File: config.mk
export PLATFORM = asap7
export DESIGN_NAME = rgb_fade_sequencer
export DESIGN_NICKNAME = d
export VERILOG_FILES = /design/src/rtl/rgb_fade_pkg.sv /design/src/rtl/rgb_fade_sequencer_channel.sv /design/src/rtl/rgb_fade_sequencer.sv
export SDC_FILE = /design/constraint.sdc
export NUM_CORES = 1
export LEC_CHECK = 0
export BUFFER_PORTS_ARGS = -buffer_cell BUFx3_ASAP7_75t_R
export CORE_MARGIN = 1.2
export CORE_UTILIZATION = 40
export CORNER = TC
export CTS_CLUSTER_SIZE = 12
export DETAILED_ROUTE_END_ITERATION = 16
export PLACE_DENSITY = 0.57
export SLEW_MARGIN = 5
export SYNTH_ARGS = -nofsm -noshare
export SYNTH_HDL_FRONTEND = slang
export SYNTH_HIERARCHICAL = 1
export SYNTH_MINIMUM_KEEP_SIZE = 0
export SYNTH_SLANG_ARGS = --single-unit
File: constraint.sdc
# times in ps, capacitances in fF
create_clock -name clk -period 1449 [get_ports clk]
set_input_delay 72.45 -clock clk [delete_from_list [all_inputs] [get_ports clk]]
set_output_delay 72.45 -clock clk [all_outputs]
set_load 1 [all_outputs]
File: src/rtl/rgb_fade_pkg.sv
// Shared register map, bit positions and FSM state type for the RGB fade sequencer.
package rgb_fade_pkg;
  localparam int DUTY_W_DEF   = 12;
  localparam int PERIOD_W_DEF = 24;

  localparam logic [3:0] ADDR_TGT_R  = 4'd0;
  localparam logic [3:0] ADDR_TGT_G  = 4'd1;
  localparam logic [3:0] ADDR_TGT_B  = 4'd2;
  localparam logic [3:0] ADDR_PERIOD = 4'd3;
  localparam logic [3:0] ADDR_CTRL   = 4'd4;
  localparam logic [3:0] ADDR_STATUS = 4'd5;
  localparam logic [3:0] ADDR_CUR_R  = 4'd6;
  localparam logic [3:0] ADDR_CUR_G  = 4'd7;
  localparam logic [3:0] ADDR_CUR_B  = 4'd8;

  localparam int CTRL_START = 0;
  localparam int CTRL_ABORT = 1;
  localparam int STAT_BUSY  = 0;
  localparam int STAT_DONE  = 1;

  typedef enum logic {IDLE = 1'b0, FADE = 1'b1} fade_state_e;
endpackage

File: src/rtl/rgb_fade_sequencer_channel.sv
// One colour channel: holds the live duty and walks it one LSB per tick toward its target.
module fade_channel #(
  parameter int DUTY_W = 12
) (
  input  logic              clk,
  input  logic              rst,
  input  logic              tick,
  input  logic              load_now,
  input  logic [DUTY_W-1:0] target,
  output logic [DUTY_W-1:0] duty,
  output logic              at_target
);
  logic [DUTY_W-1:0] duty_q, duty_d;

  // Stepping only toward the target means the value can never wrap.
  always_comb begin
    duty_d = duty_q;
    if (load_now) begin
      duty_d = target;
    end else if (tick) begin
      if (duty_q < target) begin
        duty_d = duty_q + DUTY_W'(1);
      end else if (duty_q > target) begin
        duty_d = duty_q - DUTY_W'(1);
      end
    end
  end

  always_ff @(posedge clk or posedge rst) begin
    if (rst) begin
      duty_q <= '0;
    end else begin
      duty_q <= duty_d;
    end
  end

  assign duty = duty_q;
  // Looks at the post-edge value so the top can finish on the same edge as the last step.
  assign at_target = (duty_d == target);
endmodule

File: src/rtl/rgb_fade_sequencer.sv
// Avalon-MM fade sequencer ramping three PWM duty words toward software targets.
// state | meaning
// IDLE  | duties static, waiting for start
// FADE  | step counter running, channels step on each terminal count
module rgb_fade_sequencer
  import rgb_fade_pkg::*;
#(
  parameter int DUTY_W   = DUTY_W_DEF,
  parameter int PERIOD_W = PERIOD_W_DEF
) (
  input  logic              clk,
  input  logic              rst,
  input  logic [3:0]        avs_address,
  input  logic              avs_read,
  input  logic              avs_write,
  input  logic [31:0]       avs_writedata,
  output logic [31:0]       avs_readdata,
  output logic [DUTY_W-1:0] duty_red,
  output logic [DUTY_W-1:0] duty_green,
  output logic [DUTY_W-1:0] duty_blue,
  output logic              busy,
  output logic              fade_done
);
  fade_state_e state_q, state_d;

  logic [2:0][DUTY_W-1:0] tgt_q, tgt_d, shadow_q, shadow_d, ch_target, duty;
  logic [PERIOD_W-1:0]    period_q, period_d, per_sh_q, per_sh_d, cnt_q, cnt_d;
  logic                   done_sticky_q, done_sticky_d, fade_done_q, fade_done_d;
  logic [31:0]            rdata_q, rdata_d;
  logic [2:0]             at_tgt;
  logic                   ctrl_wr, start_req, abort_req, load_now, tick, complete;
  logic                   wdata_unused;

  assign ctrl_wr   = avs_write && (avs_address == ADDR_CTRL);
  assign abort_req = ctrl_wr && avs_writedata[CTRL_ABORT];
  assign start_req = ctrl_wr && avs_writedata[CTRL_START] && !avs_writedata[CTRL_ABORT];
  assign load_now  = start_req && (period_q == '0);
  // A start or abort owns the edge; the step counter only ticks on an otherwise quiet cycle.
  assign tick      = (state_q == FADE) && !start_req && !abort_req && (cnt_q == '0);
  assign ch_target = start_req ? tgt_q : shadow_q;
  assign complete  = (start_req || tick) && (&at_tgt);
  assign wdata_unused = ^avs_writedata[31:PERIOD_W];

  for (genvar g = 0; g < 3; g++) begin : g_ch
    fade_channel #(.DUTY_W(DUTY_W)) u_ch (
      .clk       (clk),
      .rst       (rst),
      .tick      (tick),
      .load_now  (load_now),
      .target    (ch_target[g]),
      .duty      (duty[g]),
      .at_target (at_tgt[g])
    );
  end

  always_ff @(posedge clk or posedge rst) begin
    if (rst) begin
      state_q <= IDLE;
    end else begin
      state_q <= state_d;
    end
  end

  always_comb begin
    state_d = state_q;
    if (abort_req || complete) begin
      state_d = IDLE;
    end else if (start_req) begin
      state_d = FADE;
    end
  end

  always_comb begin
    busy      = (state_q == FADE);
    fade_done = fade_done_q;
  end

  always_comb begin
    tgt_d         = tgt_q;
    period_d      = period_q;
    done_sticky_d = done_sticky_q;
    shadow_d      = start_req ? tgt_q : shadow_q;
    per_sh_d      = start_req ? period_q : per_sh_q;
    cnt_d         = cnt_q;
    if (start_req) begin
      cnt_d = period_q - PERIOD_W'(1);
    end else if (state_q == FADE) begin
      cnt_d = (cnt_q == '0) ? per_sh_q - PERIOD_W'(1) : cnt_q - PERIOD_W'(1);
    end
    if (avs_write) begin
      case (avs_address)
        ADDR_TGT_R:  tgt_d[0] = avs_writedata[DUTY_W-1:0];
        ADDR_TGT_G:  tgt_d[1] = avs_writedata[DUTY_W-1:0];
        ADDR_TGT_B:  tgt_d[2] = avs_writedata[DUTY_W-1:0];
        ADDR_PERIOD: period_d = avs_writedata[PERIOD_W-1:0];
        ADDR_STATUS: if (avs_writedata[STAT_DONE]) done_sticky_d = 1'b0;
        default: ;
      endcase
    end
    // Completion beats a same-edge W1C clear.
    if (complete) begin
      done_sticky_d = 1'b1;
    end
    fade_done_d = complete;
  end

  always_comb begin
    rdata_d = '0;
    if (avs_read) begin
      case (avs_address)
        ADDR_TGT_R:  rdata_d = 32'(tgt_q[0]);
        ADDR_TGT_G:  rdata_d = 32'(tgt_q[1]);
        ADDR_TGT_B:  rdata_d = 32'(tgt_q[2]);
        ADDR_PERIOD: rdata_d = 32'(period_q);
        ADDR_STATUS: begin
          rdata_d[STAT_BUSY] = busy;
          rdata_d[STAT_DONE] = done_sticky_q;
        end
        ADDR_CUR_R:  rdata_d = 32'(duty[0]);
        ADDR_CUR_G:  rdata_d = 32'(duty[1]);
        ADDR_CUR_B:  rdata_d = 32'(duty[2]);
        default: ;
      endcase
    end
  end

  always_ff @(posedge clk or posedge rst) begin
    if (rst) begin
      tgt_q         <= '0;
      shadow_q      <= '0;
      period_q      <= '0;
      per_sh_q      <= '0;
      cnt_q         <= '0;
      done_sticky_q <= 1'b0;
      fade_done_q   <= 1'b0;
      rdata_q       <= '0;
    end else begin
      tgt_q         <= tgt_d;
      shadow_q      <= shadow_d;
      period_q      <= period_d;
      per_sh_q      <= per_sh_d;
      cnt_q         <= cnt_d;
      done_sticky_q <= done_sticky_d;
      fade_done_q   <= fade_done_d;
      rdata_q       <= rdata_d;
    end
  end

  assign duty_red     = duty[0];
  assign duty_green   = duty[1];
  assign duty_blue    = duty[2];
  assign avs_readdata = rdata_q;
endmodule

==> run summary, run 1 <==
First-pass GRT wire length - 7711 microns
Post-layout min period - 790.5 ps
Die Span Y - 24.96 microns
Crit. path cell count - 19
Post-synth cell types - 50
Htree depth - 1
Die W - 24.96 microns
Fin nets - 1712
DRC Markers - 0
Critical path fanouts, max - 53
Count of final setup violators - 0
RePlAce Congestion - 0.5764
Final Hold Viols - 0
Seq cells post-synth - 207
Die ar. - 623.0 sq um
Vias in the first global route - 12800
Port bufs - 93
FF-to-FF setup slack - 784 ps
Cells after Synth - 1443
Max IR drop VDD - 1046 uV
Kind of critical path - in -> reg
Post-CTS Resized - 0
Final period utilization - 54.55%
CTS sink cnt - 207
Ys async rst share - 100.0%
CTS tree - done
Static leakage - 0.1855 uW
Synth area leaders - DFFASRHQNx1 (39%), OA21x2 (6.1%), XNOR2x2 (5.5%), NAND2x1 (4.8%), AOI21x1 (4.4%)
Slowest stage delay, CP - 71 ps
CTS Buffer Depth - 3
Layout cell share with drive strength beyond 1 - 27.69%
Tot GR Track Use - 9.958%
Post-synth top area share - 38.54%
Initial Util - 40.93%
R2R depth - 14
Critical path startpoint category - primary input
Avg WL per Cell - 2.846 microns
Core area - 497.4 sq um
Worst Path Arrival - 857 ps
YS warnings - 35
Grt ovf - 0
R2R Path Start - cnt_q[0]$_DFFE_PP0P_
Outcome - complete, no violations
Worst setup EP type - flop
Sequential fraction of the synthesis area - 38.54%
WP buf/inv - 4
Reg2Reg Capture Point - done_sticky_q$_DFFE_PP0P_
Placed Cells - 1809
Dominant synthesized flop cell - DFFASRHQNx1
Post-synthesis cell type with the largest combined area - DFFASRHQNx1
WP data required - 1515 ps
Largest net degree at the start of global routing - 98
Area Growth Syn to Fin - 9.969%
Cell with the most instances on the worst path - BUFx3
Syn avg cell area - 0.1411 sq um
Hold Path Sink - period_q[17]$_DFFE_PP0P_
PwrDens - 2438 mW/mm^2
Vias per std cell - 8.035
Max Transition Viols Final - 0
Critical path's top delay family - compound AO/OA/AOI/OAI gates
Ant. Diodes - 0
Drt first pass iters - 6
Hold Path Depth - 2
Hold_sp - avs_writedata[17]
Worst-margin pin slew - 276.2 ps
1st-iter DRT viols - 401
Register clock-pin slew on the reported worst setup and hold paths - 12 ps
RSZ-0062 raised after global routing - no
Post-route clock skew - 9.451 ps
Worst-path cell chain - BUFx3 > AND4x1 > BUFx3 > NAND2x1 > BUFx3 > AOI21x1 > XNOR2x2 > OR3x1 > AOI211x1 > AO211x2 > OA22x2 > AO21x2 > XNOR2x2 > AOI22x1 > OA222x2 > AND4x2 > AND3x1 > OAI21x1 > INVx1
Routed Wire Length - 5226 microns
Max Freq - 1265 MHz
Root buffer cell - BUFx8
Fin cells - 1836
DP HPWL - 3819 microns
Worst slew margin - 13.68%
Detail Route Antenna Nets - 0
Ports - 110
Fillcell total - 2547
Mapped Area - 203.6 sq um
TNS Setup - 0 ps
Rows - 82
Max-cap viol count - 0
Worst-Skew Late Latency - 92 ps
Routed via count - 14750
CTS Buf Count - 21
CP max-delay cell - AO211x2
Worst hold path type - in -> reg
-- routing by layer --
layer	routed length (microns)	vias up	global-route usage, %
M1	-	5229	-
M2	1994	8591	23.69
M3	2671	823	21.14
M4	418	109	1.756
M5	141	0	1.729
M6	0	0	0
M7	0	-	0
-- final cells by class --
| type | count | area, sq um | share of cell area, % |
|---|---|---|---|
| repair buffers | 104 | 9.098 | 4.064 |
| clock inverters | 2 | 0.4957 | 0.2214 |
| inverters | 129 | 5.701 | 2.546 |
| well taps | 164 | 4.782 | 2.136 |
| flip-flops and latches | 207 | 78.47 | 35.05 |
| clock buffers | 21 | 6.299 | 2.813 |
| tie cells | 215 | 9.404 | 4.201 |
| multi-input cells | 994 | 109.6 | 48.97 |
-- registers in the layout, indices dropped and copies added, names as in the netlist --
register / count
avs_readdata: 24
busy: 1
cnt_q: 24
done_sticky_q: 1
fade_done: 1
g_ch.u_ch/duty: 36
per_sh_q: 24
period_q: 24
shadow_q: 36
tgt_q: 36
-- layout by cell type, fill, tap and decap left out, types with 66 or more instances in the layout --
cell / netlist / layout
DFFASRHQNx1: 207 / 207
TIEHIx1: 4 / 207
INVx1: 128 / 127
OA21x2: 122 / 122
NAND2x1: 111 / 111
BUFx3: 10 / 99
AO21x1: 88 / 88
AOI21x1: 76 / 76
XNOR2x2: 70 / 70
AND3x1: 66 / 66
-- cell usage after synthesis, types with 38 or more instances --
| library cell | number |
|---|---|
| DFFASRHQNx1 | 207 |
| INVx1 | 128 |
| OA21x2 | 122 |
| NAND2x1 | 111 |
| AO21x1 | 88 |
| BUFx2 | 77 |
| AOI21x1 | 76 |
| XNOR2x2 | 70 |
| AND3x1 | 66 |
| NOR2x1 | 58 |
| AND2x2 | 45 |
| OR3x1 | 45 |
| AND4x1 | 39 |
| OR4x1 | 38 |
-- stage by stage --
step	total power, uW	hold WS, ps	util [%]	cell area (sq um)	worst slack (ps)
floorplan	364.5	54.11	-	212.8	697.3
global placement	384.4	56.93	43.59	216.8	582.3
detailed placement	385.7	56.75	43.59	216.8	584.6
CTS	547.4	0.9892	44.95	223.6	680.7
global route	563.9	0.2709	45.01	223.9	641.3
finish	545.8	4.398	45.01	223.9	658.5
-- worst reg2reg max path, delay by kind of cell, from the launching register on --
kind | cells | stage delay [ps]
AOI/OAI and AO/OA | 6 | 173
buffers and inverters | 2 | 91
and+or+nand+nor | 5 | 265
DFF | 1 | 82
xor gates and xnor gates | 1 | 34
-- worst max path at each step --
stage	start	endpoint	slack, ps
after CTS	avs_writedata[1]	fade_done$_DFF_PP0_	681
after floorplan	avs_writedata[0]	done_sticky_q$_DFFE_PP0P_	697
after global placement	avs_writedata[1]	fade_done$_DFF_PP0_	582
final	avs_write	fade_done$_DFF_PP0_	659
after detailed placement	avs_writedata[1]	fade_done$_DFF_PP0_	585
after global routing	avs_write	fade_done$_DFF_PP0_	641
-- what timing repair did --
item,in CTS,in global routing
hold endpoints to repair,0,4
hold buffers,0,4
setup buffers,0,0
-- where the power goes --
group	total [uW]	internal (uW)	switching, uW
logic	171	83.2	87.6
clock network	162	92.8	68.7
registers	213	183	30.3
-- kinds of logic after synthesis --
family                   share of synthesized area (%)
XOR/XNOR                                         7.577
other                                           0.1074
AO/OA/AOI/OAI                                    24.59
AND/OR/NAND/NOR                                  21.30
adder cells (fa/ha/maj)                         0.3867
flip-flops                                       38.54
buffers and inverters                            7.498
(Power assumes the default switching activity.)
==> run 2, diff against run 1 <==
--- a/config.mk
+++ b/config.mk
@@ -5,13 +5,14 @@
 export SDC_FILE = /design/constraint.sdc
 export NUM_CORES = 1
 export LEC_CHECK = 0
+export ABC_AREA = 1
 export BUFFER_PORTS_ARGS = -buffer_cell BUFx3_ASAP7_75t_R
 export CORE_MARGIN = 1.2
 export CORE_UTILIZATION = 40
 export CORNER = TC
 export CTS_CLUSTER_SIZE = 12
 export DETAILED_ROUTE_END_ITERATION = 16
-export PLACE_DENSITY = 0.57
+export PLACE_DENSITY = 0.56
 export SLEW_MARGIN = 5
 export SYNTH_ARGS = -nofsm -noshare
 export SYNTH_HDL_FRONTEND = slang
==> constraint.sdc (replaced) <==
# times in ps, capacitances in fF
create_clock -name clk -period 760 [get_ports clk]
set_input_delay 38 -clock clk [delete_from_list [all_inputs] [get_ports clk]]
set_output_delay 38 -clock clk [all_outputs]
set_load 1 [all_outputs]
==> run 2 against run 1 <==
- via count up 25%
- register-to-register slack worse by 590 ps
- design area up 27%
- sequential share of layout area down 7.4 points
- total power up 110%
- global-route usage down 0.61 points
- routed wire length up 19%
- synthesized cell count up 45%
==> run summary, run 2 <==
Outcome - complete, no violations
Worst Path Arrival - 719 ps
Root buffer cell - BUFx8
Cell with the most instances on the worst path - NOR2x1
Worst slew margin - 16.91%
Avg WL per Cell - 2.406 microns
Static leakage - 0.2228 uW
Htree depth - 1
Routed Wire Length - 6202 microns
Seq cells post-synth - 207
Ys async rst share - 100.0%
Sequential fraction of the synthesis area - 29.87%
Count leader, synth - INVx1
Rows - 94
Max-cap viol count - 0
Final period utilization - 86.06%
Post-CTS Setup Repair Bufs - 0
Max Transition Viols Final - 0
Max IR drop VDD - 1516 uV
CP max-delay cell - AO21x1
Fin nets - 2383
FF-to-FF setup slack - 191 ps
Ant. Diodes - 0
TNS Setup - 0 ps
Critical path fanouts, max - 30
Synth area leaders - DFFASRHQNx1 (30%), NOR2x1 (7.8%), OAI21x1 (7.5%), NAND2x1 (7.4%), AOI21x1 (6.5%)
Drt first pass iters - 4
CTS sink cnt - 207
Die ar. - 785.6 sq um
Critical path startpoint category - primary input
Detail Route Antenna Nets - 0
RePlAce Congestion - 0.5779
First-pass GRT wire length - 9391 microns
Fillcell total - 3443
Fin Hold WS - 3.414 ps
Initial Util - 40.53%
Tot Pwr - 1158 uW
Reg2Reg Capture Point - done_sticky_q$_DFFE_PP0P_
CTS Buf Count - 21
Tot GR Track Use - 9.345%
CTS Buffer Depth - 3
Vias in the first global route - 16580
WP data required - 825 ps
Syn avg cell area - 0.1254 sq um
Routed via count - 18390
Core area - 648.3 sq um
Dominant synthesized flop cell - DFFASRHQNx1
Hold Path Depth - 4
R2R depth - 19
Most common cell after layout, fill and taps aside - INVx1
Grt ovf - 0
CTS tree - done
Kind of critical path - in -> reg
Layout cell share with drive strength beyond 1 - 19.47%
Register clock-pin slew on the reported worst setup and hold paths - 12 ps
Post-route clock skew - 9.408 ps
Commonest cells after routing, fill and taps aside - INVx1 (287), NOR2x1 (233), NAND2x1 (222), DFFASRHQNx1 (207), TIEHIx1 (207)
Post-synthesis cell type with the largest combined area - DFFASRHQNx1
Worst hold path type - in -> reg
DRC Markers - 0
Count of final setup violators - 0
Max Freq - 1529 MHz
Worst-margin pin slew - 265.9 ps
Die Span Y - 28.03 microns
Port bufs - 93
Final Hold Viols - 0
R2R Path Start - tgt_q[11]$_DFFE_PP0P_
Placed Cells - 2510
Die W - 28.03 microns
Area Growth Syn to Fin - 8.013%
1st-iter DRT viols - 397
DP HPWL - 4734 microns
Post-synth cell types - 43
Multi-input combinational cell area - 153.7 sq um
Worst-Skew Late Latency - 90 ps
Largest net degree at the start of global routing - 112
Hold_sp - avs_writedata[1]
Cells after Synth - 2095
Storage cell area - 78.47 sq um
Synth top cells by count - INVx1 (288), NOR2x1 (233), NAND2x1 (222), DFFASRHQNx1 (207), OAI21x1 (168)
Worst setup EP type - flop
Ports - 110
Slowest stage delay, CP - 49 ps
Mapped Area - 262.7 sq um
PwrDens - 4080 mW/mm^2
Hold Path Sink - busy$_DFFE_PP0P_
Vias per std cell - 7.135
Post-synth top area share - 29.87%
RSZ-0062 raised after global routing - no
YS warnings - 35
Post-layout min period - 654.0 ps
Fin cells - 2578
run 2: how the worst max path moves through the flow:
stage                     start                   endpoint  slack [ps]
5_1_grt        avs_writedata[1]  done_sticky_q$_DFFE_PP0P_          86
3_3_place_gp   avs_writedata[1]  done_sticky_q$_DFFE_PP0P_          51
3_5_place_dp   avs_writedata[1]  done_sticky_q$_DFFE_PP0P_          41
6_report       avs_writedata[1]  done_sticky_q$_DFFE_PP0P_         106
2_1_floorplan         avs_write  done_sticky_q$_DFFE_PP0P_          94
4_1_cts        avs_writedata[1]  done_sticky_q$_DFFE_PP0P_         114
run 2: cell type report:
cell class                 count  share of cell area, %
sequential                   207                  27.65
clock buffer                  21                  2.219
tie                          215                  3.314
tap                          236                  2.425
timing repair buffer         160                  4.927
inverter                     320                  5.169
multi-input combinational   1418                  54.17
clock inverter                 1                 0.1233
run 2: critical path: cells and delay by family:
kind / cells / cell delay (ps)
buffers and inverters: 6 / 134
AO/OA/AOI/OAI: 6 / 179
AND/OR/NAND/NOR: 13 / 278
XOR/XNOR: 2 / 65
run 2: report_power, final:
group	internal, uW	leakage [uW]	switching, uW	total, uW
combinational	178	0.177	297	475
clock	176	0.0101	128	304
sequential	336	0.0356	42.7	379
total	690	0.223	467	1160
run 2: cell families after synthesis:
family	synth area share [%]
buf+inv	11.54
other cells	0.08324
xor+xnor	6.770
compound gates	23.32
simple gates	28.42
flops	29.87
run 2: stage by stage:
stage / utilization, % / area [sq um] / worst slack [ps]
floorplan: - / 271.9 / 93.61
global placement: 42.18 / 273.4 / 50.79
detailed placement: 42.18 / 273.4 / 40.84
CTS: 43.71 / 283.3 / 113.8
global route: 43.78 / 283.8 / 85.68
finish: 43.78 / 283.8 / 106.0
run 2: what timing repair did:
action / in CTS / in global routing
endpoints found under the hold margin: 172 / 0
hold buffers: 45 / 0
gates resized for setup: 0 / 0
run 2: metal layers:
layer | wire length (microns) | vias to the layer above | GRT usage, %
M3 | 3119 | 864 | 19.53
M5 | 138 | 0 | 1.352
M6 | 0 | 0 | 0
M4 | 427 | 123 | 1.414
M1 | - | 6850 | -
M2 | 2517 | 10560 | 22.99
M7 | 0 | - | 0
==> run 3, diff against run 2 <==
--- a/config.mk
+++ b/config.mk
@@ -13,6 +13,8 @@
 export CTS_CLUSTER_SIZE = 12
 export DETAILED_ROUTE_END_ITERATION = 16
 export PLACE_DENSITY = 0.56
+export RECOVER_POWER = 25
+export SKIP_CTS_REPAIR_TIMING = 1
 export SLEW_MARGIN = 5
 export SYNTH_ARGS = -nofsm -noshare
 export SYNTH_HDL_FRONTEND = slang
==> run 3 against run 2 <==
- the run now ends with capacitance limit, slew limit unresolved
- sequential power barely moved
- register-to-register slack barely moved
- non-clock buffer count fell by 2
- clock-buffer cell count did not move
- sequential share of layout area rose by 0.063 points
- via count rose by 0.34%
- final cell count barely moved
- worst hold slack got worse by 0.38 ps
- highest routed layer unchanged
- global-route usage fell by 0.057 points
- worst setup slack improved by 1.1 ps
- maximum frequency rose by 0.17%
- critical path type unchanged
==> run summary, run 3 (same netlist as run 2, synthesis figures left out) <==
Worst slew margin - -84.00%
Vias per std cell - 7.165
Drt first pass iters - 4
R2R depth - 19
Max Freq - 1532 MHz
DRC Markers - 0
Worst-margin pin slew - 588.8 ps
Max IR drop VDD - 1513 uV
GR Util M4 - 1.462%
Detail Route Antenna Nets - 0
Die Span Y - 28.03 microns
Final Hold Viols - 0
Setup WS post-layout - 107.1 ps
Layout cell share with drive strength beyond 1 - 19.36%
Fin Hold WS - 3.031 ps
FF-to-FF setup slack - 191 ps
Critical path startpoint category - primary input
Fillcell total - 3450
Worst hold path type - in -> async
Dpl cell area - 273.4 sq um
Worst Path Arrival - 717 ps
Max-cap viol count - 2
CTS Buffer Depth - 3
Count of final setup violators - 0
Routed Wire Length - 6202 microns
Worst-Skew Late Latency - 91 ps
Largest net degree at the start of global routing - 112
M3 usage - 19.27%
Initial Util - 40.53%
Vias in the first global route - 16340
PwrDens - 4087 mW/mm^2
Core area - 648.3 sq um
Htree depth - 1
CTS Buf Count - 21
Reg2Reg Capture Point - done_sticky_q$_DFFE_PP0P_
Failing checks - capacitance limit, slew limit
Static leakage - 0.2218 uW
RePlAce Congestion - 0.5779
Die ar. - 785.6 sq um
Slowest stage delay, CP - 52 ps
Fin nets - 2381
Routed via count - 18460
Commonest cells after routing, fill and taps aside - INVx1 (288), NOR2x1 (233), NAND2x1 (222), DFFASRHQNx1 (207), TIEHIx1 (207)
CTS sink cnt - 207
Post-layout min period - 652.9 ps
CP max-delay cell - AO21x1
Rows - 94
Outcome - complete, but fails checks
Area Growth Syn to Fin - 7.769%
WP data required - 825 ps
Port bufs - 93
Fin area - 283.1 sq um
Register clock-pin slew on the reported worst setup and hold paths - 12 ps
Ports - 110
Cell with the most instances on the worst path - NAND2x1
M2 Use GR - 22.90%
CTS tree - done
TNS Setup - 0 ps
1st-iter DRT viols - 410
RSZ-0062 raised after global routing - no
Kind of critical path - in -> reg
Grt ovf - 0
Tot GR Track Use - 9.288%
Ant. Diodes - 0
Global routing's busiest layer - M2
Fin cells - 2576
Worst setup EP type - flop
Post-route clock skew - 9.810 ps
Critical path fanouts, max - 30
Most common cell after layout, fill and taps aside - INVx1
Die W - 28.03 microns
First-pass GRT wire length - 9321 microns
Max Transition Viols Final - 174
Final period utilization - 85.91%
Setup WS pre-CTS - 40.84 ps
Root buffer cell - BUFx8
R2R Path Start - tgt_q[11]$_DFFE_PP0P_
Avg WL per Cell - 2.408 microns
Placed Cells - 2510
DP HPWL - 4734 microns
==> run 3: cell types whose count changed in the layout (fill, tap and decap cells not counted) <==
| cell | before | now |
|---|---|---|
| BUFx24 | 1 | 0 |
| BUFx2 | 45 | 46 |
| BUFx6f | 5 | 4 |
| INVx1 | 287 | 288 |
| INVx4 | 1 | 0 |
| BUFx3 | 109 | 108 |
==> run 3: layer usage <==
metal / routed length [microns] / vias up
M4: 428 / 130
M7: 0 / -
M1: - / 6846
M6: 0 / 0
M2: 2520 / 10610
M3: 3101 / 871
M5: 152 / 0
==> run 3: cell type report <==
type / instances / area [sq um] / share of cell area (%)
Inverter: 320 / 14.62 / 5.165
Clock inverter: 1 / 0.3499 / 0.1236
Tap cell: 236 / 6.882 / 2.430
Tie cell: 215 / 9.404 / 3.321
Timing Repair Buffer: 158 / 13.38 / 4.727
Clock buffer: 21 / 6.299 / 2.225
Sequential cell: 207 / 78.47 / 27.71
Multi-Input combinational cell: 1418 / 153.7 / 54.29
==> run 3: worst max-delay path by stage <==
stage | slack [ps] | startpoint | endpoint | cells past startpoint
floorplan | 94 | avs_write | done_sticky_q$_DFFE_PP0P_ | 31
global placement | 51 | avs_writedata[1] | done_sticky_q$_DFFE_PP0P_ | 27
detailed placement | 41 | avs_writedata[1] | done_sticky_q$_DFFE_PP0P_ | 26
CTS | 130 | avs_writedata[1] | done_sticky_q$_DFFE_PP0P_ | 26
global route | 85 | avs_writedata[1] | done_sticky_q$_DFFE_PP0P_ | 28
finish | 107 | avs_writedata[1] | done_sticky_q$_DFFE_PP0P_ | 29
==> run 3: report_power, final <==
part	internal, uW	switching [uW]
sequential	337	42.7
combinational	177	296
clock	176	128
total	690	467
==> run 3: per-stage QoR <==
stage               power [uW]  util [%]
CTS                       1158     43.20
global placement         849.3     42.18
detailed placement       853.7     42.18
global route              1201     43.68
floorplan                817.7         -
finish                    1157     43.68
==> run 3: worst max-delay path, delay by kind of cell <==
| family | cells | cell delay, ps |
|---|---|---|
| xor+xnor | 1 | 48 |
| buf+inv | 7 | 161 |
| simple gates | 15 | 306 |
| compound gates | 6 | 142 |
